$ cat src/rtl/add_rr_arbiter_if.sv
// Handshake bundle between the requesters/response consumer and add_rr_arbiter.
// The master side is the client side; the slave side is the arbiter.
interface add_rr_arbiter_if #(
    parameter int NREQ  = 4,
    parameter int WIDTH = 8,
    parameter int IDW   = $clog2(NREQ)
) ();
    logic [NREQ-1:0]       req_valid;
    logic [NREQ-1:0]       req_ready;
    logic [NREQ*WIDTH-1:0] req_a;
    logic [NREQ*WIDTH-1:0] req_b;
    logic                  rsp_valid;
    logic                  rsp_ready;
    logic [IDW-1:0]        rsp_id;
    logic [WIDTH:0]        rsp_sum;

    modport master (
        output req_valid, req_a, req_b, rsp_ready,
        input  req_ready, rsp_valid, rsp_id, rsp_sum
    );

    modport slave (
        input  req_valid, req_a, req_b, rsp_ready,
        output req_ready, rsp_valid, rsp_id, rsp_sum
    );
endinterface

$ cat src/rtl/add_rr_arbiter.sv
// Round-robin arbiter sharing one signed adder across NREQ requesters, with a
// single registered response slot. Define ADD_ARB_CNT_EN to add the op_count port.
module add_rr_arbiter #(
    parameter int NREQ  = 4,
    parameter int WIDTH = 8,
    parameter int IDW   = $clog2(NREQ)
) (
    input  logic              clk,
    input  logic              rst_b,
    add_rr_arbiter_if.slave   bus
`ifdef ADD_ARB_CNT_EN
    ,
    output logic [15:0]       op_count
`endif
);
    // state    | meaning
    // ST_EMPTY | response slot free, rsp_valid=0
    // ST_FULL  | response slot holds a result, rsp_valid=1
    localparam logic [0:0] ST_EMPTY = 1'b0;
    localparam logic [0:0] ST_FULL  = 1'b1;

    logic [0:0]              state;
    logic [IDW-1:0]          ptr;
    logic [IDW-1:0]          ptr_next;
    logic [IDW-1:0]          win;
    logic                    found;
    logic                    can_accept;
    logic                    accept;
    logic [NREQ-1:0]         ready;
    logic signed [WIDTH-1:0] op_a;
    logic signed [WIDTH-1:0] op_b;
    logic [WIDTH:0]          sum_next;
    logic [WIDTH:0]          sum_q;
    logic [IDW-1:0]          id_q;

    function automatic logic [IDW-1:0] rot(input logic [IDW-1:0] p, input int k);
        int s;
        s = int'(p) + k;
        if (s >= NREQ) s = s - NREQ;
        return IDW'(s);
    endfunction

    always_comb begin
        found = 1'b0;
        win   = '0;
        for (int k = 0; k < NREQ; k++) begin
            if (!found && bus.req_valid[rot(ptr, k)]) begin
                found = 1'b1;
                win   = rot(ptr, k);
            end
        end
    end

    // rsp_ready feeds req_ready combinationally so a drain and a new accept share a cycle.
    assign can_accept = (state == ST_EMPTY) || bus.rsp_ready;
    assign accept     = rst_b && found && can_accept;

    always_comb begin
        ready = '0;
        if (accept) ready[win] = 1'b1;
    end

    assign op_a     = bus.req_a[int'(win)*WIDTH +: WIDTH];
    assign op_b     = bus.req_b[int'(win)*WIDTH +: WIDTH];
    assign sum_next = {op_a[WIDTH-1], op_a} + {op_b[WIDTH-1], op_b};
    assign ptr_next = (win == IDW'(NREQ-1)) ? '0 : win + IDW'(1);

    always_ff @(posedge clk or negedge rst_b) begin
        if (!rst_b) begin
            state <= ST_EMPTY;
            ptr   <= '0;
            id_q  <= '0;
            sum_q <= '0;
        end else if (accept) begin
            state <= ST_FULL;
            ptr   <= ptr_next;
            id_q  <= win;
            sum_q <= sum_next;
        end else if ((state == ST_FULL) && bus.rsp_ready) begin
            state <= ST_EMPTY;
        end
    end

`ifdef ADD_ARB_CNT_EN
    always_ff @(posedge clk or negedge rst_b) begin
        if (!rst_b)      op_count <= '0;
        else if (accept) op_count <= op_count + 16'd1;
    end
`endif

    assign bus.req_ready = ready;
    assign bus.rsp_valid = (state == ST_FULL);
    assign bus.rsp_id    = id_q;
    assign bus.rsp_sum   = sum_q;
endmodule

$ cat src/flat_wrapper.sv
// flat-port wrapper written by rule: the top's interface ports become plain ports
module add_rr_arbiter_flat 
#(
    parameter int NREQ  = 4,
    parameter int WIDTH = 8,
    parameter int IDW   = $clog2(NREQ)
)
  (clk, rst_b, bus_req_valid, bus_req_a, bus_req_b, bus_rsp_ready, bus_req_ready, bus_rsp_valid, bus_rsp_id, bus_rsp_sum);
  add_rr_arbiter_if #(.NREQ(NREQ), .WIDTH(WIDTH), .IDW(IDW)) bus_i ();
  input  logic clk;
  input  logic rst_b;
  input wire logic [$bits(bus_i.req_valid)-1:0] bus_req_valid;
  input wire logic [$bits(bus_i.req_a)-1:0] bus_req_a;
  input wire logic [$bits(bus_i.req_b)-1:0] bus_req_b;
  input wire logic [$bits(bus_i.rsp_ready)-1:0] bus_rsp_ready;
  output wire logic [$bits(bus_i.req_ready)-1:0] bus_req_ready;
  output wire logic [$bits(bus_i.rsp_valid)-1:0] bus_rsp_valid;
  output wire logic [$bits(bus_i.rsp_id)-1:0] bus_rsp_id;
  output wire logic [$bits(bus_i.rsp_sum)-1:0] bus_rsp_sum;
  assign bus_i.req_valid = bus_req_valid;
  assign bus_i.req_a = bus_req_a;
  assign bus_i.req_b = bus_req_b;
  assign bus_i.rsp_ready = bus_rsp_ready;
  assign bus_req_ready = bus_i.req_ready;
  assign bus_rsp_valid = bus_i.rsp_valid;
  assign bus_rsp_id = bus_i.rsp_id;
  assign bus_rsp_sum = bus_i.rsp_sum;
  add_rr_arbiter #(.NREQ(NREQ), .WIDTH(WIDTH), .IDW(IDW)) u_core (.clk(clk), .rst_b(rst_b), .bus(bus_i));
endmodule
$ cat config.mk
export PLATFORM = ihp-sg13g2
export DESIGN_NAME = add_rr_arbiter_flat
export DESIGN_NICKNAME = d
export VERILOG_FILES = /design/src/rtl/add_rr_arbiter_if.sv /design/src/rtl/add_rr_arbiter.sv /design/src/flat_wrapper.sv
export SDC_FILE = /design/constraint.sdc
export NUM_CORES = 1
export LEC_CHECK = 0
export BUFFER_PORTS_ARGS = -buffer_cell sg13g2_buf_1
export CAP_MARGIN = 20
export CORE_ASPECT_RATIO = 0.8
export CORE_MARGIN = 35
export CORE_UTILIZATION = 42
export CTS_CLUSTER_DIAMETER = 30
export DETAILED_ROUTE_END_ITERATION = 10
export PLACE_DENSITY = 0.78
export REMOVE_ABC_BUFFERS = 1
export SYNTH_ARGS = -nofsm -noshare
export SYNTH_HDL_FRONTEND = slang
export SYNTH_SLANG_ARGS = --single-unit
$ cat constraint.sdc
create_clock -name clk -period 1.75 [get_ports clk]
set_input_delay 0.175 -clock clk [delete_from_list [all_inputs] [get_ports clk]]
set_output_delay 0.175 -clock clk [all_outputs]
set_load 0.005 [all_outputs]
$ cat ihp-sg13g2_excerpts/config.mk
# Some lines of ihp-sg13g2/config.mk
# A value set with ?= is a default, which the design's own settings replace.
export DONT_USE_CELLS += \
sg13g2_lgcp_1 \
sg13g2_sighold \
sg13g2_slgcp_1 \
sg13g2_dfrbp_2
export IO_PLACER_V ?= Metal2
export IO_PLACER_H ?= Metal3
export MIN_ROUTING_LAYER    ?= Metal2
export MAX_ROUTING_LAYER    ?= Metal5
$ cat ihp-sg13g2_excerpts/tech.lef
# Some lines of ihp-sg13g2/lef/sg13g2_tech.lef
LAYER Metal2
  TYPE ROUTING ;
  DIRECTION VERTICAL ;
  PITCH 0.48 ;
  WIDTH 0.20 ;
END Metal2
LAYER Metal3
  TYPE ROUTING ;
  DIRECTION HORIZONTAL ;
  PITCH 0.42 ;
  WIDTH 0.20 ;
END Metal3
LAYER Metal4
  TYPE ROUTING ;
  DIRECTION VERTICAL ;
  PITCH 0.48 ;
  WIDTH 0.20 ;
END Metal4
LAYER Metal5
  TYPE ROUTING ;
  DIRECTION HORIZONTAL ;
  PITCH 0.42 ;
  WIDTH 0.20 ;
END Metal5
# Some lines of ihp-sg13g2/lef/sg13g2_stdcell.lef
SITE CoreSite
  CLASS CORE ;
  SIZE 0.48 BY 3.78 ;
END CoreSite
$ cat ihp-sg13g2_excerpts/setRC.tcl
# Some lines of ihp-sg13g2/setRC.tcl
# Resistance in kohm and capacitance in pF, per um of wire. Final timing uses extracted values instead.
set_layer_rc -layer Metal2 -resistance 2.53519E-03 -capacitance 1.69121E-04
set_layer_rc -layer Metal3 -resistance 1.54329E-03 -capacitance 1.82832E-04
set_layer_rc -layer Metal4 -resistance 6.31424E-04 -capacitance 1.66454E-04
set_layer_rc -layer Metal5 -resistance 6.84051E-04 -capacitance 8.57431E-05
set_wire_rc -signal -resistance 2.07259E-03 -capacitance 1.73072E-04
set_wire_rc -clock -resistance 2.48603E-03 -capacitance 1.44812E-04
$ cat ihp-sg13g2_excerpts/cells.lib
/* Excerpt of the cell library that the flow read, with its values unchanged. It holds, for a
   selection of cell families, the type with the most total area after synthesis of the first run.
   Some cells of the worst setup path after layout of the first run are included. Delay tables are
   given for some arcs of that path, cut to the rows and columns near its slews and loads. Where
   several tables fit an arc's edges, the slowest sets its delay; tables that set no delay on this
   path are left out. Other cells, attributes and tables are omitted. */
/* ihp-sg13g2/lib/sg13g2_stdcell_typ_1p20V_25C.lib */
library (sg13g2_stdcell_typ_1p20V_25C) {
  delay_model : table_lookup;
  capacitive_load_unit (1,pf);
  leakage_power_unit : "1pW";
  time_unit : "1ns";
  voltage_unit : "1V";
  nom_temperature : 25;
  nom_voltage : 1.2;
  operating_conditions (sg13g2_stdcell_typ_1p20V_25C) {
    process : 1;
    temperature : 25;
    voltage : 1.2;
  }
  lu_table_template (TIMING_DELAY_7x7ds1) {
    variable_1 : input_net_transition;
    variable_2 : total_output_net_capacitance;
  }
  cell (sg13g2_a221oi_1) {
    area : 14.5152;
    pin (Y) {
      direction : "output";
      function : "!((A1*A2)+(B1*B2)+C1)";
      max_capacitance : 0.3;
      timing () {
        related_pin : "B1";
        timing_sense : negative_unate;
        timing_type : combinational;
        when : "(A1 * !A2 * B2 * !C1)";
        cell_rise (TIMING_DELAY_7x7ds1) {
          index_1 ("0.0186, 0.0966");
          index_2 ("0.001, 0.0234");
          values ( \
            "0.0954356, 0.296232", \
            "0.122105, 0.32595" \
          );
        }
      }
    }
    pin (A1) {
      direction : "input";
      capacitance : 0.00296655;
    }
    pin (A2) {
      direction : "input";
      capacitance : 0.00300247;
    }
    pin (B1) {
      direction : "input";
      capacitance : 0.00292453;
    }
    pin (B2) {
      direction : "input";
      capacitance : 0.00302059;
    }
    pin (C1) {
      direction : "input";
      capacitance : 0.0028559;
    }
  }
  cell (sg13g2_buf_8) {
    area : 23.5872;
    pin (X) {
      direction : "output";
      function : "A";
      max_capacitance : 2.4;
      timing () {
        related_pin : "A";
        timing_sense : positive_unate;
        timing_type : combinational;
        cell_rise (TIMING_DELAY_7x7ds1) {
          index_1 ("0.0186, 0.0966, 0.174, 0.3294");
          index_2 ("0.001, 0.1872");
          values ( \
            "0.0558704, 0.128711", \
            "0.0936785, 0.167695", \
            "0.118276, 0.194256", \
            "0.153844, 0.234287" \
          );
        }
      }
    }
    pin (A) {
      direction : "input";
      capacitance : 0.00856578;
    }
  }
  cell (sg13g2_dfrbpq_1) {
    area : 48.9888;
    cell_leakage_power : 510.516;
    pin (Q) {
      direction : "output";
      function : "IQ";
      max_capacitance : 0.3;
    }
    pin (CLK) {
      direction : "input";
      capacitance : 0.00276968;
    }
    pin (D) {
      direction : "input";
      capacitance : 0.00141962;
    }
    pin (RESET_B) {
      direction : "input";
      capacitance : 0.00508666;
    }
    ff (IQ,IQN) {
      clear : "RESET_B'";
      clocked_on : "CLK";
      next_state : "D";
    }
  }
  cell (sg13g2_mux4_1) {
    area : 38.1024;
    cell_leakage_power : 464.975;
    pin (X) {
      direction : "output";
      function : "(A0*(!S0*!S1))+(A1*(S0*!S1))+(A2*(!S0*S1))+(A3*(S0*S1))";
      max_capacitance : 0.3;
      timing () {
        related_pin : "S1";
        timing_sense : negative_unate;
        timing_type : combinational;
        when : "(A0 * !A2 * !S0)";
        cell_fall (TIMING_DELAY_7x7ds1) {
          index_1 ("0.0186, 0.0966, 0.174");
          index_2 ("0.001, 0.0234");
          values ( \
            "0.10757, 0.187725", \
            "0.14176, 0.220658", \
            "0.163474, 0.241906" \
          );
        }
      }
    }
    pin (A0) {
      direction : "input";
      capacitance : 0.0027824;
    }
    pin (A1) {
      direction : "input";
      capacitance : 0.00275974;
    }
    pin (A2) {
      direction : "input";
      capacitance : 0.00278105;
    }
    pin (A3) {
      direction : "input";
      capacitance : 0.00284281;
    }
    pin (S0) {
      direction : "input";
      capacitance : 0.00824878;
    }
    pin (S1) {
      direction : "input";
      capacitance : 0.00501805;
    }
  }
  cell (sg13g2_nand3_1) {
    area : 9.072;
    pin (Y) {
      direction : "output";
      function : "!(A*B*C)";
      max_capacitance : 0.3;
      timing () {
        related_pin : "B";
        timing_sense : negative_unate;
        timing_type : combinational;
        cell_rise (TIMING_DELAY_7x7ds1) {
          index_1 ("0.0186, 0.0966");
          index_2 ("0.001, 0.0234, 0.039");
          values ( \
            "0.0295372, 0.0930953, 0.136422", \
            "0.057047, 0.136423, 0.18092" \
          );
        }
      }
    }
    pin (A) {
      direction : "input";
      capacitance : 0.00287977;
    }
    pin (B) {
      direction : "input";
      capacitance : 0.00300949;
    }
    pin (C) {
      direction : "input";
      capacitance : 0.00297917;
    }
  }
  cell (sg13g2_o21ai_1) {
    area : 9.072;
    pin (Y) {
      direction : "output";
      function : "!((A1+A2)*B1)";
      max_capacitance : 0.3;
      timing () {
        related_pin : "A2";
        timing_sense : negative_unate;
        timing_type : combinational;
        cell_fall (TIMING_DELAY_7x7ds1) {
          index_1 ("0.0186, 0.0966, 0.174");
          index_2 ("0.001, 0.0234");
          values ( \
            "0.0393224, 0.133673", \
            "0.0625656, 0.168741", \
            "0.0752713, 0.197652" \
          );
        }
      }
    }
    pin (A1) {
      direction : "input";
      capacitance : 0.00337155;
    }
    pin (A2) {
      direction : "input";
      capacitance : 0.0033406;
    }
    pin (B1) {
      direction : "input";
      capacitance : 0.00320963;
    }
  }
  cell (sg13g2_xnor2_1) {
    area : 14.5152;
    cell_leakage_power : 194.767;
    pin (Y) {
      direction : "output";
      function : "!(A^B)";
      max_capacitance : 0.3;
      timing () {
        related_pin : "B";
        timing_sense : positive_unate;
        timing_type : combinational;
        when : "A";
        cell_rise (TIMING_DELAY_7x7ds1) {
          index_1 ("0.0186, 0.0966");
          index_2 ("0.001, 0.0234");
          values ( \
            "0.0680719, 0.134896", \
            "0.100331, 0.168662" \
          );
        }
      }
    }
    pin (A) {
      direction : "input";
      capacitance : 0.00562179;
    }
    pin (B) {
      direction : "input";
      capacitance : 0.00508831;
    }
  }
}
# Word level (Yosys, flattened, before mapping)

Cells that the tools add are included.

Shift-type cells: 2
Muxes and demuxes: 26
Equal/unequal tests: 1
$add $sub $neg: 9
Bitwise operators: 1
Order comparisons: 10
Reductions and logical operators: 12

Operator list:

| cell                                                              | number |
|---|---|
| variable part select 32 x 6 -> 8 bit                              | 2 |
| 2-to-1 mux 2 bit                                                  | 9 |
| < comparator 2 x 3 -> 1 bit, second input constant                | 5 |
| 2-to-1 mux 1 bit                                                  | 11 |
| adder 8 x 8 -> 9 bit                                              | 1 |
| greater-or-equal comparator 3 bit, second input constant          | 3 |
| binary-select mux 1 bit (select 2 bit)                            | 4 |
| subtractor 2 x 1 -> 2 bit, second input constant                  | 4 |
| logical AND 1 bit                                                 | 7 |
| adder 2 x 2 -> 3 bit, second input constant                       | 2 |
| 2-to-1 mux 4 bit                                                  | 1 |
| adder 2 x 1 -> 3 bit, second input constant                       | 1 |
| greater-or-equal comparator 2 x 3 -> 1 bit, second input constant | 1 |
| zero test 1 bit                                                   | 3 |
| adder 2 x 1 -> 2 bit, second input constant                       | 1 |
| demux 1 bit (select 2 bit)                                        | 1 |
| == test 2 bit, second input constant                              | 1 |
| greater-or-equal comparator 2 x 1 -> 1 bit, second input constant | 1 |
| nonzero test 2 bit                                                | 1 |
| logical OR 1 bit                                                  | 1 |
| NOT 1 bit                                                         | 1 |

Register bits: 14
Word-level logic and storage cells: 65

# Longest topological paths before layout

Gate-level depths: netlist of the first run.

Word-level depth: 19
Mapped depth: 12
Gate-level depth less buffers: 11

# Worst setup path after synthesis of the first run

No wires, ideal clock.

Kind: register to register
Start point: reg u_core.ptr[1]
End point: reg u_core.sum_q[7], in the netlist u_core.bus.rsp_sum[7]
Clock period less this slack: 1.779 ns
Library setup time: 0.126 ns
Data arrival time: 1.653 ns
Cell stages (with the launch flop): 11
Required time: 1.624 ns
Buffers on the path: 2
Path slack: -0.029 ns
Cell sequence: dfrbpq_1 > mux2_1 > a221oi_1 > buf_8 > buf_2 > mux4_1 > a221oi_1 > nand3_1 > nand3_1 > xnor2_1 > o21ai_1

Cells in the longest elaborated chain, start to end: 16
Elaborated cells on any way between the ends: 42
Classes of those cells: add/sub (8); order compare (4); shift (2); mux (20); reduce/logical (8)

RTL lines:

| item                                                                          | line                 | text |
|---|---|---|
| start, declared                                                               | add_rr_arbiter.sv:23 | `logic [IDW-1:0] ptr;` |
| start signal, assigned                                                        | add_rr_arbiter.sv:76 | `ptr <= ptr_next;` |
| parallel branches: the longest is 16 deep, another holds adder 2 x 1 -> 3 bit | n/a                  |  |
| end signal, assigned                                                          | add_rr_arbiter.sv:78 | `sum_q <= sum_next;` |
| end, declared                                                                 | add_rr_arbiter.sv:33 | `logic [WIDTH:0] sum_q;` |

Parallel ways; which one is timed is not known. The select of a mux whose other input is x is not followed.
A chain may end at the register's enable or synchronous reset.

# Worst setup path after layout of the first run

Ends and elaborated chain as after synthesis.

# Use of the excerpt's cells after synthesis of the first run

Instances and area:

| library cell                  | number | area of all instances (µm²) |
|---|---|---|
| dfrbpq_1                      | 14     | 685.8 |
| mux4_1                        | 16     | 609.6 |
| xnor2_1                       | 14     | 203.2 |
| o21ai_1                       | 13     | 117.9 |
| a221oi_1                      | 4      | 58.1 |
| nand3_1                       | 6      | 54.4 |
| buf_8                         | 2      | 47.2 |
| types not in the excerpt (18) | 70     | 618.6 |
| total                         | 139    | 2394.9 |

# Worst setup path after layout of the first run, arc by arc

Extracted parasitics: loads include the wires, and delays are computed at the effective capacitance, not at the whole load.

Kind: register to register
Launch clock arrival: 0.1736 ns

Arc by arc:

| library cell | pins     | edge in and out | wire delay to the input (ns) | input slew (ns) | fanout | load capacitance (pF) | arc delay (ns) | arrival at the output (ns) |
|---|---|---|---|---|---|---|---|---|
| dfrbpq_2     | CLK -> Q | rise -> rise    | 0.0000                       | 0.0479          | 4      | 0.0171                | 0.2067         | 0.3803 |
| mux2_1       | S -> X   | rise -> fall    | 0.0002                       | 0.0474          | 1      | 0.0062                | 0.1661         | 0.5466 |
| a221oi_1     | B1 -> Y  | fall -> rise    | 0.0001                       | 0.0428          | 1      | 0.0136                | 0.2167         | 0.7633 |
| buf_8        | A -> X   | rise -> rise    | 0.0003                       | 0.2286          | 7      | 0.0462                | 0.1493         | 0.9129 |
| buf_2        | A -> X   | rise -> rise    | 0.0006                       | 0.0436          | 1      | 0.0141                | 0.0881         | 1.0016 |
| buf_8        | A -> X   | rise -> rise    | 0.0002                       | 0.0398          | 8      | 0.0585                | 0.0881         | 1.0899 |
| mux4_1       | S1 -> X  | rise -> fall    | 0.0010                       | 0.0416          | 3      | 0.0084                | 0.1438         | 1.2348 |
| nand2b_1     | A_N -> Y | fall -> fall    | 0.0001                       | 0.0531          | 2      | 0.0076                | 0.1052         | 1.3400 |
| o21ai_1      | A1 -> Y  | fall -> rise    | 0.0000                       | 0.0587          | 3      | 0.0118                | 0.1582         | 1.4982 |
| buf_2        | A -> X   | rise -> rise    | 0.0001                       | 0.1493          | 2      | 0.0077                | 0.1206         | 1.6189 |
| nand3_1      | B -> Y   | rise -> fall    | 0.0000                       | 0.0329          | 1      | 0.0037                | 0.0744         | 1.6934 |
| nand3_1      | B -> Y   | fall -> rise    | 0.0000                       | 0.0651          | 1      | 0.0072                | 0.0660         | 1.7594 |
| xnor2_1      | B -> Y   | rise -> rise    | 0.0000                       | 0.0525          | 1      | 0.0042                | 0.0918         | 1.8512 |
| o21ai_1      | A2 -> Y  | rise -> fall    | 0.0000                       | 0.0735          | 1      | 0.0016                | 0.0583         | 1.9096 |

Data arrival time: 1.9096 ns
Required time: 1.8102 ns
Path slack: -0.0995 ns

==> results.md, run 1 <==
- Largest area contributor in the netlist: dfrbpq_1
- Metal3 global-route usage: under 10%
- Commonest cells post-synth: mux4_1, nand2_1, dfrbpq_1, xnor2_1, o21ai_1
- Die Area: 21200 µm²
- Via count of the first global-routing pass: ~1600
- Minimum clock period: 1.85 ns
- Reg2reg start: u_core.ptr[1]
- Flop pwr share: between 30% and 40%
- Internal Power: 1.38 mW
- Clock slew at reported path FFs: 0.05 ns
- # port buffers: 86
- Endpoint, Worst Hold: u_core.bus.rsp_valid
- Rows: 17
- Fin cells: 273
- Slew headroom: 90.4%
- Achievable Freq: ~540 MHz
- Post-Synthesis Cell Area: approximately 2400 µm²
- Largest net degree at the start of global routing: 9
- Placement Cell Area: ~3300 µm²
- Drt pass-1 iters: 4
- Hold path cells: 3
- GR Util Metal2: roughly a tenth
- Cell area after layout: 3450 µm²
- Drc violations: 0
- CP Data Required Time: 1.81 ns
- Simple logic cell fraction of the synthesized area: between 10% and 20%
- Antenna-violating nets left: 0
- Vias: around 1400
- Starting Density: 44.4%
- CTS tree: done
- Clock skew: ~0.00028 ns
- Sw frac: between 30% and 40%
- Max Cap Viol: 0
- Endpoints failing hold: 0
- Total track usage: under 10%
- DR vias/cell: 5.27
- Dpl ws: -0.134 ns
- Clk root buf: buf_4
- Top-area cell type share of the netlist area: about 29%
- R2r setup slk: -0.1 ns
- Final HPWL DP: about 7000 µm
- Synth warnings: 1
- CP startpoint kind: flip-flop
- Worst VDD drop: 0.00479 V
- Number of diodes: 0
- Synth top area cells: dfrbpq_1, mux4_1, xnor2_1
- Global route hottest layer: Metal2
- First-pass GRT wire length: approximately 11000 µm
- Kind of critical path: reg2reg
- Most used DFF post-synth: dfrbpq_1
- PwrDens: 593 nW/µm²
- Worst skew pair latency: approximately 0.17 ns
- Number of CTS-inserted buffers: 3
- Mux contribution to synthesized area: 27.0%
- Mapped Cells: 139
- DRT iter0 DRCs: 72
- Crit path arrival time: between 1.5 and 2 ns
- Initial antenna violation count: 0
- WL/cell: just under 30 µm
- I/O Pins: 87
- Die X-Extent: 154 µm
- Failing checks: negative setup slack
- Leakage power total: roughly 140 nW
- Worst slew pin tran: about 0.24 ns
- Outcome: finished, violations left
- Share of cells above drive strength 1: between 6 and 7%
- Final period utilization: 106%
- Main combinational cell family by area after synthesis: multiplexers
- CTS sink cnt: 14
- Critical Path Fanout Max: 8
- Reg-to-reg endpoint: u_core.bus.rsp_sum[7]
- HP Class: in2reg
- Core ar.: around 5400 µm²
- Post-Place Cells: between 200 and 300
- Synth-to-layout area growth: 44.2%
- Sw Pwr: roughly 670 µW
- Most common cell in the netlist: mux4_1
- Drt total wl: slightly below 8000 µm
- Synth Register Bits: 14
- Overflow after GRT: 0
- Nets@finish: about 350
- Seq/Total Area, Yosys: between 20 and 30%
- GP Congestion: between 0.6 and 0.7
- Max-fanout violation count: 0
- Slew Limit Fails: 0
- Reg2reg path depth: 13
- Compound-cell area share of the yosys netlist: between 10% and 20%
- End-of-flow core utilization: a little under two thirds
- CTS max path bufs: 2
- RSZ-0062 raised after global routing: true
- Metal4 usage: 0%
- Hold wc startpoint: bus_rsp_ready
- Syn Area/Cell: about 17 µm²
- PnR worst setup slack: -0.0995 ns
- Crit. End Element: flip-flop
- Die height: between 100 and 150 µm
- Setup violations, final: 6
- Clock power frac: under 10%
- Tap cell count: 0
- Combinational share of power: between 60 and 70%
- Synth unique cells: 25
- H-tree Lvls: 1
- XOR/XNOR share of the synthesized area: under 10%
metrics by stage:
step / power, mW / TNS [ns] / hold WS, ns
after detailed placement: 1.84 / -0.529 / 0.276
after global routing: 2.19 / -1.40 / 0.231
after CTS: 2.04 / -0.362 / 0.206
final: 2.05 / -0.483 / 0.213
after global placement: 1.80 / -0.214 / 0.270
after floorplan: 1.47 / -6.71 / 0.270
cell usage in the layout, fill, tap and decap left out, types with 2 or more instances in the layout:
master and instances:
xnor2_1 14, nor2b_1 6, mux4_1 16, a22oi_1 2, and2_1 2, inv_1 2
a21oi_1 8, buf_4 3, nor3_1 4, dfrbpq_1 13, buf_1 127, nand3_1 6
o21ai_1 13, nor2_1 9, mux2_1 2, nand2b_1 6, buf_8 5, buf_2 6
nand2_1 15, a221oi_1 4, inv_2 2, xor2_1 2
layer usage:
metal,vias to the layer above,wire length [µm],share of wire (%)
Metal2,620,3800,48
Metal4,0,59,0.74
Metal3,13,4090,51
Metal5,-,0,0
Metal1,807,-,-
logic make-up after synthesis:
kind of cell | count (synthesis)
AO/OA/AOI/OAI | 29
XOR/XNOR | 16
AND/OR/NAND/NOR | 51
buffers and inverters | 11
flip-flops | 14
multiplexers | 18
worst max-delay path by stage:
stage / from / end / depth (start not counted)
3_5_place_dp: bus_req_valid[1] / u_core.bus.rsp_sum[6] / 13
4_1_cts: u_core.ptr[1] / u_core.bus.rsp_sum[6] / 11
6_report: u_core.ptr[1] / u_core.bus.rsp_sum[7] / 13
3_3_place_gp: bus_req_valid[1] / u_core.bus.rsp_sum[6] / 13
2_1_floorplan: u_core.ptr[1] / u_core.bus.rsp_sum[6] / 10
5_1_grt: u_core.ptr[1] / u_core.bus.rsp_sum[6] / 11
state kept, by name, summed over array words and instances, names as in the netlist:
name                  count
u_core.bus.rsp_id         2
u_core.bus.rsp_valid      1
u_core.ptr                2
u_core.bus.rsp_sum        9
area by class of cell:
| class | instances | area (µm²) |
|---|---|---|
| fillers | 284 | 1950 |
| multi-input cells | 114 | 1600 |
| repair buffers | 138 | 1090 |
| flip-flops and latches | 14 | 688 |
| clock buffers | 3 | 43.5 |
| inverters | 4 | 25.4 |
critical path, cell delays in order, from the launching register on:
cell	delay [ns]
dfrbpq_2	0.21
mux2_1	0.17
a221oi_1	0.22
buf_8	0.15
buf_2	0.09
buf_8	0.09
mux4_1	0.14
nand2b_1	0.11
o21ai_1	0.16
buf_2	0.12
nand3_1	0.07
nand3_1	0.07
xnor2_1	0.09
o21ai_1	0.06
power by group through the flow:
| stage | logic [mW] | registers [mW] | clock network [mW] |
|---|---|---|---|
| finish | 1.26 | 0.658 | 0.128 |
| global route | 1.38 | 0.667 | 0.137 |
| CTS | 1.25 | 0.659 | 0.128 |
| detailed placement | 1.17 | 0.662 | 0 |
| global placement | 1.15 | 0.659 | 0 |
| floorplan | 0.813 | 0.658 | 0 |
timing repair:
action,in CTS,in global routing
endpoints found under the setup margin,5,7
hold buffers,0,0
resized for setup,2,5
pin swaps,10,13
setup buffers,14,4
No activity file was read; power rests on OpenSTA's default activity.
==> run 2, diff against run 1 <==
ABC_AREA = 1   (was default)
CORE_UTILIZATION = 44   (was 42)
PLACE_DENSITY = 0.79   (was 0.78)
SETUP_SLACK_MARGIN = 0.4   (was default)
==> run 2 against run 1 <==
  * The flow still finishes with violations (negative setup slack)
  * Sequential share of layout area down 4.9 points
  * Critical path depth up 14
  * Clock-buffer cell count unchanged
  * Global-route usage up 1.9 points
  * Via count up 95%
  * Highest routed layer is now Metal5
  * First-iteration DRC count rose to 4.6 times the previous value
  * Final cell count up 67%
  * Sequential cell count unchanged
==> results.md, run 2 <==
- Outcome: finished, violations left (unchanged)
- Failing checks: negative setup slack (unchanged)
- Die height: 140 µm (was 138 µm)
- RSZ-0062 raised after global routing: true (unchanged)
- Post-Synthesis Cell Area: 2690 µm² (was 2400 µm²)
- Most frequent cells in the layout: buf_1, nand2_1, nand2_2, buf_2, nor2_2 (was buf_1, mux4_1, nand2_1, xnor2_1)
- I/O Pins: 87 (unchanged)
- Max reg flops: 9 (unchanged)
- DRT iter0 DRCs: 333 (was 72)
- Top-area cell type share of the netlist area: 25.5% (was 28.6%)
- H-tree Lvls: 1 (unchanged)
- Tap cell count: 0 (unchanged)
- Commonest cells post-synth: nand2_1, nor2_1, a22oi_1 (was mux4_1, nand2_1, dfrbpq_1, xnor2_1, o21ai_1)
- Kind of critical path: reg2reg (unchanged)
- Synth-to-layout area growth: 70.3% (was 44.2%)
- Drt total wl: 13800 µm (was 7950 µm)
- Largest net degree at the start of global routing: 9 (unchanged)
- Rows: 17 (unchanged)
- Clk root buf: buf_4 (unchanged)
- Fin Hold WS: 0.257 ns (was 0.213 ns)
- Antenna-violating nets left: 0 (unchanged)
- Die Area: 22000 µm² (was 21200 µm²)
- CTS max path bufs: 2 (unchanged)
- First-pass GRT wire length: 16700 µm (was 11400 µm)
- Fillers: 210 (was 284)
- Reg2reg path depth: 27 (was 13)
- CP max stage cell: dfrbpq_2 (was a221oi_1)
- Multi-input gate area: 2010 µm² (was 1600 µm²)
- WL/cell: 30.3 µm (was 29.1 µm)
- Synth top area cells: dfrbpq_1, nand2_1, nor2_1 (was dfrbpq_1, mux4_1, xnor2_1)
- Hold wc startpoint: bus_rsp_ready (unchanged)
- Slew Limit Fails: 0 (unchanged)
- DR vias/cell: 6.16 (was 5.27)
- Top cell by count, worst path: nand2_2
- Initial antenna violation count: 0 (unchanged)
- PnR worst setup slack: -0.802 ns (was -0.0995 ns)
- Worst slew pin tran: 0.250 ns (was 0.241 ns)
- Clock skew: 0.00449 ns (was 0.000284 ns)
- HP Class: in2reg (unchanged)
- Minimum clock period: 2.55 ns (was 1.85 ns)
- CTS sink cnt: 14 (unchanged)
- Critical Path Fanout Max: 6 (was 8)
- Register area: 688 µm² (unchanged)
- Slowest stage delay, CP: 0.24 ns (was 0.22 ns)
- Reg2reg start: u_core.ptr[0] (was u_core.ptr[1])
- Hold Buf Count CTS: 0 (unchanged)
- Max-fanout violation count: 0 (unchanged)
- Drc violations: 0 (unchanged)
- Total track usage: 6.75% (was 4.84%)
- Crit. End Element: flip-flop (unchanged)
- Vias: 2811 (was 1440)
- Syn Area/Cell: 11.1 µm² (was 17.2 µm²)
- Core ar.: 5580 µm² (was 5400 µm²)
- Number of CTS-inserted buffers: 3 (unchanged)
- Slew headroom: 90.0% (was 90.4%)
- Crit path arrival time: 2.62 ns (was 1.91 ns)
- Number of diodes: 0 (unchanged)
- Max Cap Viol: 0 (unchanged)
- Endpoints failing hold: 0 (unchanged)
- Final HPWL DP: 8310 µm (was 7010 µm)
- Largest area contributor in the netlist: dfrbpq_1 (unchanged)
- Worst skew pair latency: 0.17 ns (about the same)
- Mapped Cells: 242 (was 139)
- Synth unique cells: 26 (was 25)
- Nets@finish: 529 (was 346)
- CTS tree: done (unchanged)
- Drt pass-1 iters: 5 (was 4)
- Final period utilization: 146% (was 106%)
- Endpoint, Worst Hold: u_core.bus.rsp_valid (unchanged)
- # port buffers: 86 (unchanged)
- Seq/Total Area, Yosys: 25.5% (was 28.6%)
- Die X-Extent: 157 µm (was 154 µm)
- CP Data Required Time: 1.81 ns (about the same)
- Overflow after GRT: 0 (unchanged)
- Achievable Freq: 392 MHz (was 541 MHz)
- Commonest non-fill, non-tap cell in the layout: buf_1 (unchanged)
- Hold path cells: 3 (unchanged)
- Share of cells above drive strength 1: 24.8% (was 6.96%)
- Synth warnings: 1 (unchanged)
- Starting Density: 48.1% (was 44.4%)
- Clock slew at reported path FFs: 0.05 ns (about the same)
- CP startpoint kind: flip-flop (unchanged)
- Reg-to-reg endpoint: u_core.bus.rsp_sum[7] (unchanged)
- Synth Register Bits: 14 (unchanged)
- R2r setup slk: -0.80 ns (was -0.1 ns)
- Most used DFF post-synth: dfrbpq_1 (unchanged)
- Most common cell in the netlist: nand2_1 (was mux4_1)
- Setup violations, final: 13 (was 6)
- Via count of the first global-routing pass: 2363 (was 1635)
- GP Congestion: 0.611 (was 0.614)
[run 2: how the worst max path moves through the flow]
| stage | startpoint | cells after the start | to | slack, ns |
|---|---|---|---|---|
| after detailed placement | u_core.ptr[0] | 26 | u_core.bus.rsp_sum[7] | -0.47 |
| after floorplan | u_core.ptr[0] | 24 | u_core.bus.rsp_sum[7] | -0.57 |
| final | u_core.ptr[0] | 27 | u_core.bus.rsp_sum[7] | -0.80 |
| after global routing | u_core.ptr[0] | 24 | u_core.bus.rsp_sum[7] | -0.92 |
| after CTS | u_core.ptr[0] | 25 | u_core.bus.rsp_sum[7] | -0.37 |
| after global placement | u_core.ptr[0] | 26 | u_core.bus.rsp_sum[7] | -0.36 |
[run 2: repair_timing]
action	CTS	global route
endpoints found under the setup margin	17	18
setup buffers	45	21
pin swaps	10	39
resized for setup	48	42
[run 2: kinds of logic (layout without fill, tap and decap cells)]
kind of cell / count (synthesis) / in the layout / share of synthesized area [%]
AOI/OAI and AO/OA: 40 / 40 / 15.2
buffers and inverters: 24 / 238 / 6.76
xor gates and xnor gates: 15 / 15 / 8.11
and+or+nand+nor: 149 / 149 / 44.3
DFF: 14 / 14 / 25.5
[run 2: layout make-up]
type | instances | share of cell area, %
clock buffers | 3 | 0.952
repair buffers | 220 | 38.1
flip-flops and latches | 14 | 15.0
inverters | 15 | 2.06
multi-input cells | 204 | 43.9
[run 2: layer usage]
layer / GRT usage, % / vias to the layer above / routed length (µm)
Metal1: - / 1223 / -
Metal2: 15.7 / 1316 / 5840
Metal3: 11.2 / 264 / 6060
Metal4: 0.518 / 8 / 1890
Metal5: 0 / - / 10
[run 2: worst max-delay path, delay by kind of cell, from the launching register on]
family          cells  cell delay, ns
simple gates       21            1.47
buf+inv             3            0.31
compound gates      2            0.25
flops               1            0.24
xor+xnor            1            0.16
[run 2: through the flow]
step	setup WS [ns]	TNS, ns	utilization (%)	instances	area, µm²
global placement	-0.356	-1.51	66.5	387	3710
finish	-0.802	-7.69	81.9	456	4570
floorplan	-0.571	-2.47	-	233	2590
global route	-0.918	-8.90	81.9	456	4570
detailed placement	-0.466	-2.17	66.5	387	3710
CTS	-0.373	-2.88	76.5	435	4270
Power of run 2 is left out: the tool's default activity adds up to more than one toggle a clock period on the data nets, which glitch-free logic cannot reach.
==> run 3, diff against run 2 <==
CELL_PAD_IN_SITES_DETAIL_PLACEMENT = 1   (was default)
CELL_PAD_IN_SITES_GLOBAL_PLACEMENT = 1   (was default)
CORE_UTILIZATION = 30   (was 44)
PLACE_DENSITY = default   (was 0.79)
PLACE_DENSITY_LB_ADDON = 0.1   (was default)
==> run 3 against run 2 <==
  * The run still ends with negative setup slack unresolved
  * Clock-buffer cell count stayed put
  * Maximum frequency is 14% higher
  * Via count is 24% lower
  * Global-route usage is 1.8 points lower
  * Critical path depth is 3 lower
  * First-iteration DRC count is 78% lower
  * Register-to-register slack better by 0.31 ns
  * Utilization is 31 points lower
  * Sequential share of layout area is 0.97 points higher
  * Clock skew is 0.00055 ns lower
  * Cell area is 6.1% lower
  * Non-clock buffer count is 32 lower
  * Critical path type unchanged
  * Largest cell class unchanged
==> results.md, run 3 (synthesized netlist as in run 2, its figures left out) <==
- Clk root buf: buf_4 (unchanged)
- Drt total wl: 10800 µm (was 13800 µm)
- Drc violations: 0 (unchanged)
- End-of-flow core utilization: 51.3% (was 81.9%)
- Clock skew: 0.00394 ns (was 0.00449 ns)
- Die height: 155 µm (was 140 µm)
- Nets@finish: 497 (was 529)
- Tap cell count: 0 (unchanged)
- Share of cells above drive strength 1: 21.7% (was 24.8%)
- Number of CTS-inserted buffers: 3 (unchanged)
- # port buffers: 86 (unchanged)
- WL/cell: 25.5 µm (was 30.3 µm)
- Fillers: 705 (was 210)
- Endpoints failing hold: 0 (unchanged)
- Global route hottest layer: Metal2 (unchanged)
- Metal4 usage: 0% (was 0.518%)
- H-tree Lvls: 1 (unchanged)
- Rows: 21 (was 17)
- Kind of critical path: reg2reg (unchanged)
- Die X-Extent: 176 µm (was 157 µm)
- DRT iter0 DRCs: 72 (was 333)
- Starting Density: 32.0% (was 48.1%)
- Crit. End Element: flip-flop (unchanged)
- PnR worst setup slack: -0.492 ns (was -0.802 ns)
- Setup violations, final: 8 (was 13)
- Initial antenna violation count: 0 (unchanged)
- CTS max path bufs: 2 (unchanged)
- WL Metal2: 5510 µm (was 5840 µm)
- HP Class: in2reg (unchanged)
- CTS sink cnt: 14 (unchanged)
- DR vias/cell: 5.06 (was 6.16)
- Worst skew pair latency: 0.17 ns (about the same)
- Max Cap Viol: 0 (unchanged)
- CTS tree: done (unchanged)
- Number of diodes: 0 (unchanged)
- CP startpoint kind: flip-flop (unchanged)
- Crit path arrival time: 2.30 ns (was 2.62 ns)
- Slew Limit Fails: 0 (unchanged)
- Final HPWL DP: 9050 µm (was 8310 µm)
- Metal3 global-route usage: 9.30% (was 11.2%)
- Via count of the first global-routing pass: 2351 (was 2363)
- Drt pass-1 iters: 4 (was 5)
- Max-fanout violation count: 0 (unchanged)
- GP Congestion: 0.552 (was 0.611)
- Achievable Freq: 446 MHz (was 392 MHz)
- Max reg flops: 9 (unchanged)
- Vias: 2146 (was 2811)
- Outcome: finished, violations left (unchanged)
- Overflow after GRT: 0 (unchanged)
- Die Area: 27200 µm² (was 22000 µm²)
- Worst slew pin tran: 0.202 ns (was 0.250 ns)
- Clock slew at reported path FFs: 0.05 ns (about the same)
- GR Util Metal2: 10.8% (was 15.7%)
- Slew headroom: 91.9% (was 90.0%)
- Metal4 wire length: 15 µm (was 1890 µm)
- Critical Path Fanout Max: 7 (was 6)
- Core ar.: 8380 µm² (was 5580 µm²)
- Total track usage: 5.00% (was 6.75%)
- Metal3 Wirelength: 5280 µm (was 6060 µm)
- Most frequent cells in the layout: buf_1, nand2_1, nand2_2, nor2_2, buf_2 (was buf_1, nand2_1, nand2_2, buf_2, nor2_2)
- Minimum clock period: 2.24 ns (was 2.55 ns)
- Failing checks: negative setup slack (unchanged)
- Fin Hold WS: 0.233 ns (was 0.257 ns)
- Antenna-violating nets left: 0 (unchanged)
- RSZ-0062 raised after global routing: true (unchanged)
- CP Data Required Time: 1.81 ns (about the same)
- Synth-to-layout area growth: 60.0% (was 70.3%)
- I/O Pins: 87 (unchanged)
- Largest net degree at the start of global routing: 9 (unchanged)
- Final period utilization: 128% (was 146%)
- Commonest non-fill, non-tap cell in the layout: buf_1 (unchanged)
- First-pass GRT wire length: 15600 µm (was 16700 µm)
==> run 3: changes by cell type in the layout (fill, tap and decap cells not counted), sizes merged <==
cell and delta:
buf -32
==> run 3: path summary, 6_finish.rpt <==
path                                    endpoint  cells after the start             startpoint  slack (ns)
min in group asynchronous   u_core.bus.rsp_valid                      2                  rst_b        0.44
setup / recovery           u_core.bus.rsp_sum[1]                     24          u_core.ptr[0]       -0.49
hold / removal              u_core.bus.rsp_valid                      3          bus_rsp_ready        0.23
setup reg to reg           u_core.bus.rsp_sum[1]                     24          u_core.ptr[0]       -0.49
hold reg to reg            u_core.bus.rsp_sum[6]                      2  u_core.bus.rsp_sum[6]        0.31
max in group asynchronous  u_core.bus.rsp_sum[2]                      3                  rst_b        1.05
==> run 3: area by class of cell <==
cell class | instances | area, µm² | share of cell area [%]
multi-input combinational | 204 | 1960 | 45.7
timing repair buffer | 188 | 1510 | 35.2
sequential | 14 | 688 | 16.0
inverter | 15 | 90.7 | 2.11
clock buffer | 3 | 43.5 | 1.01
==> run 3: per-stage QoR <==
stage                     instance area (µm²)  setup slack [ns]  instances  TNS [ns]
after global placement                   3670            -0.434        378     -2.07
after detailed placement                 3670            -0.460        378     -2.21
after CTS                                4080            -0.385        409     -2.30
final                                    4300            -0.492        424     -3.18
after floorplan                          2590            -0.571        233     -2.47
after global routing                     4300            -0.692        424     -5.01
==> run 3: timing repair <==
item / 4_1_cts / 5_1_grt
setup buffers: 28 / 15
hold buffers: 0 / 0
endpoints found under the setup margin: 18 / 18
resized for setup: 41 / 26
pin swaps: 13 / 22
gates cloned: 0 / 0
==> run 3: worst max-delay path, cell delays in order (launching register included) <==
cell      delay, ns
dfrbpq_2       0.23
buf_8          0.10
nand2_2        0.04
nand2_2        0.08
nor2_2         0.11
nand4_1        0.16
buf_1          0.11
nand2_2        0.04
nor2b_2        0.05
nor2_2         0.14
nand2_1        0.08
nand2_1        0.05
nor2_2         0.05
nor2_2         0.08
buf_1          0.08
buf_1          0.07
buf_1          0.07
buf_2          0.07
buf_2          0.07
buf_2          0.07
buf_2          0.07
buf_2          0.06
buf_2          0.07
xor2_1         0.11
a21oi_1        0.07
==> run 3: per-layer routing <==
metal | up-vias | part of all wire (%)
Metal1 | 1161 | -
Metal2 | 977 | 51
Metal3 | 8 | 49
Metal4 | 0 | 0.14
Metal5 | - | 0
Power of run 3 is left out for the same reason.
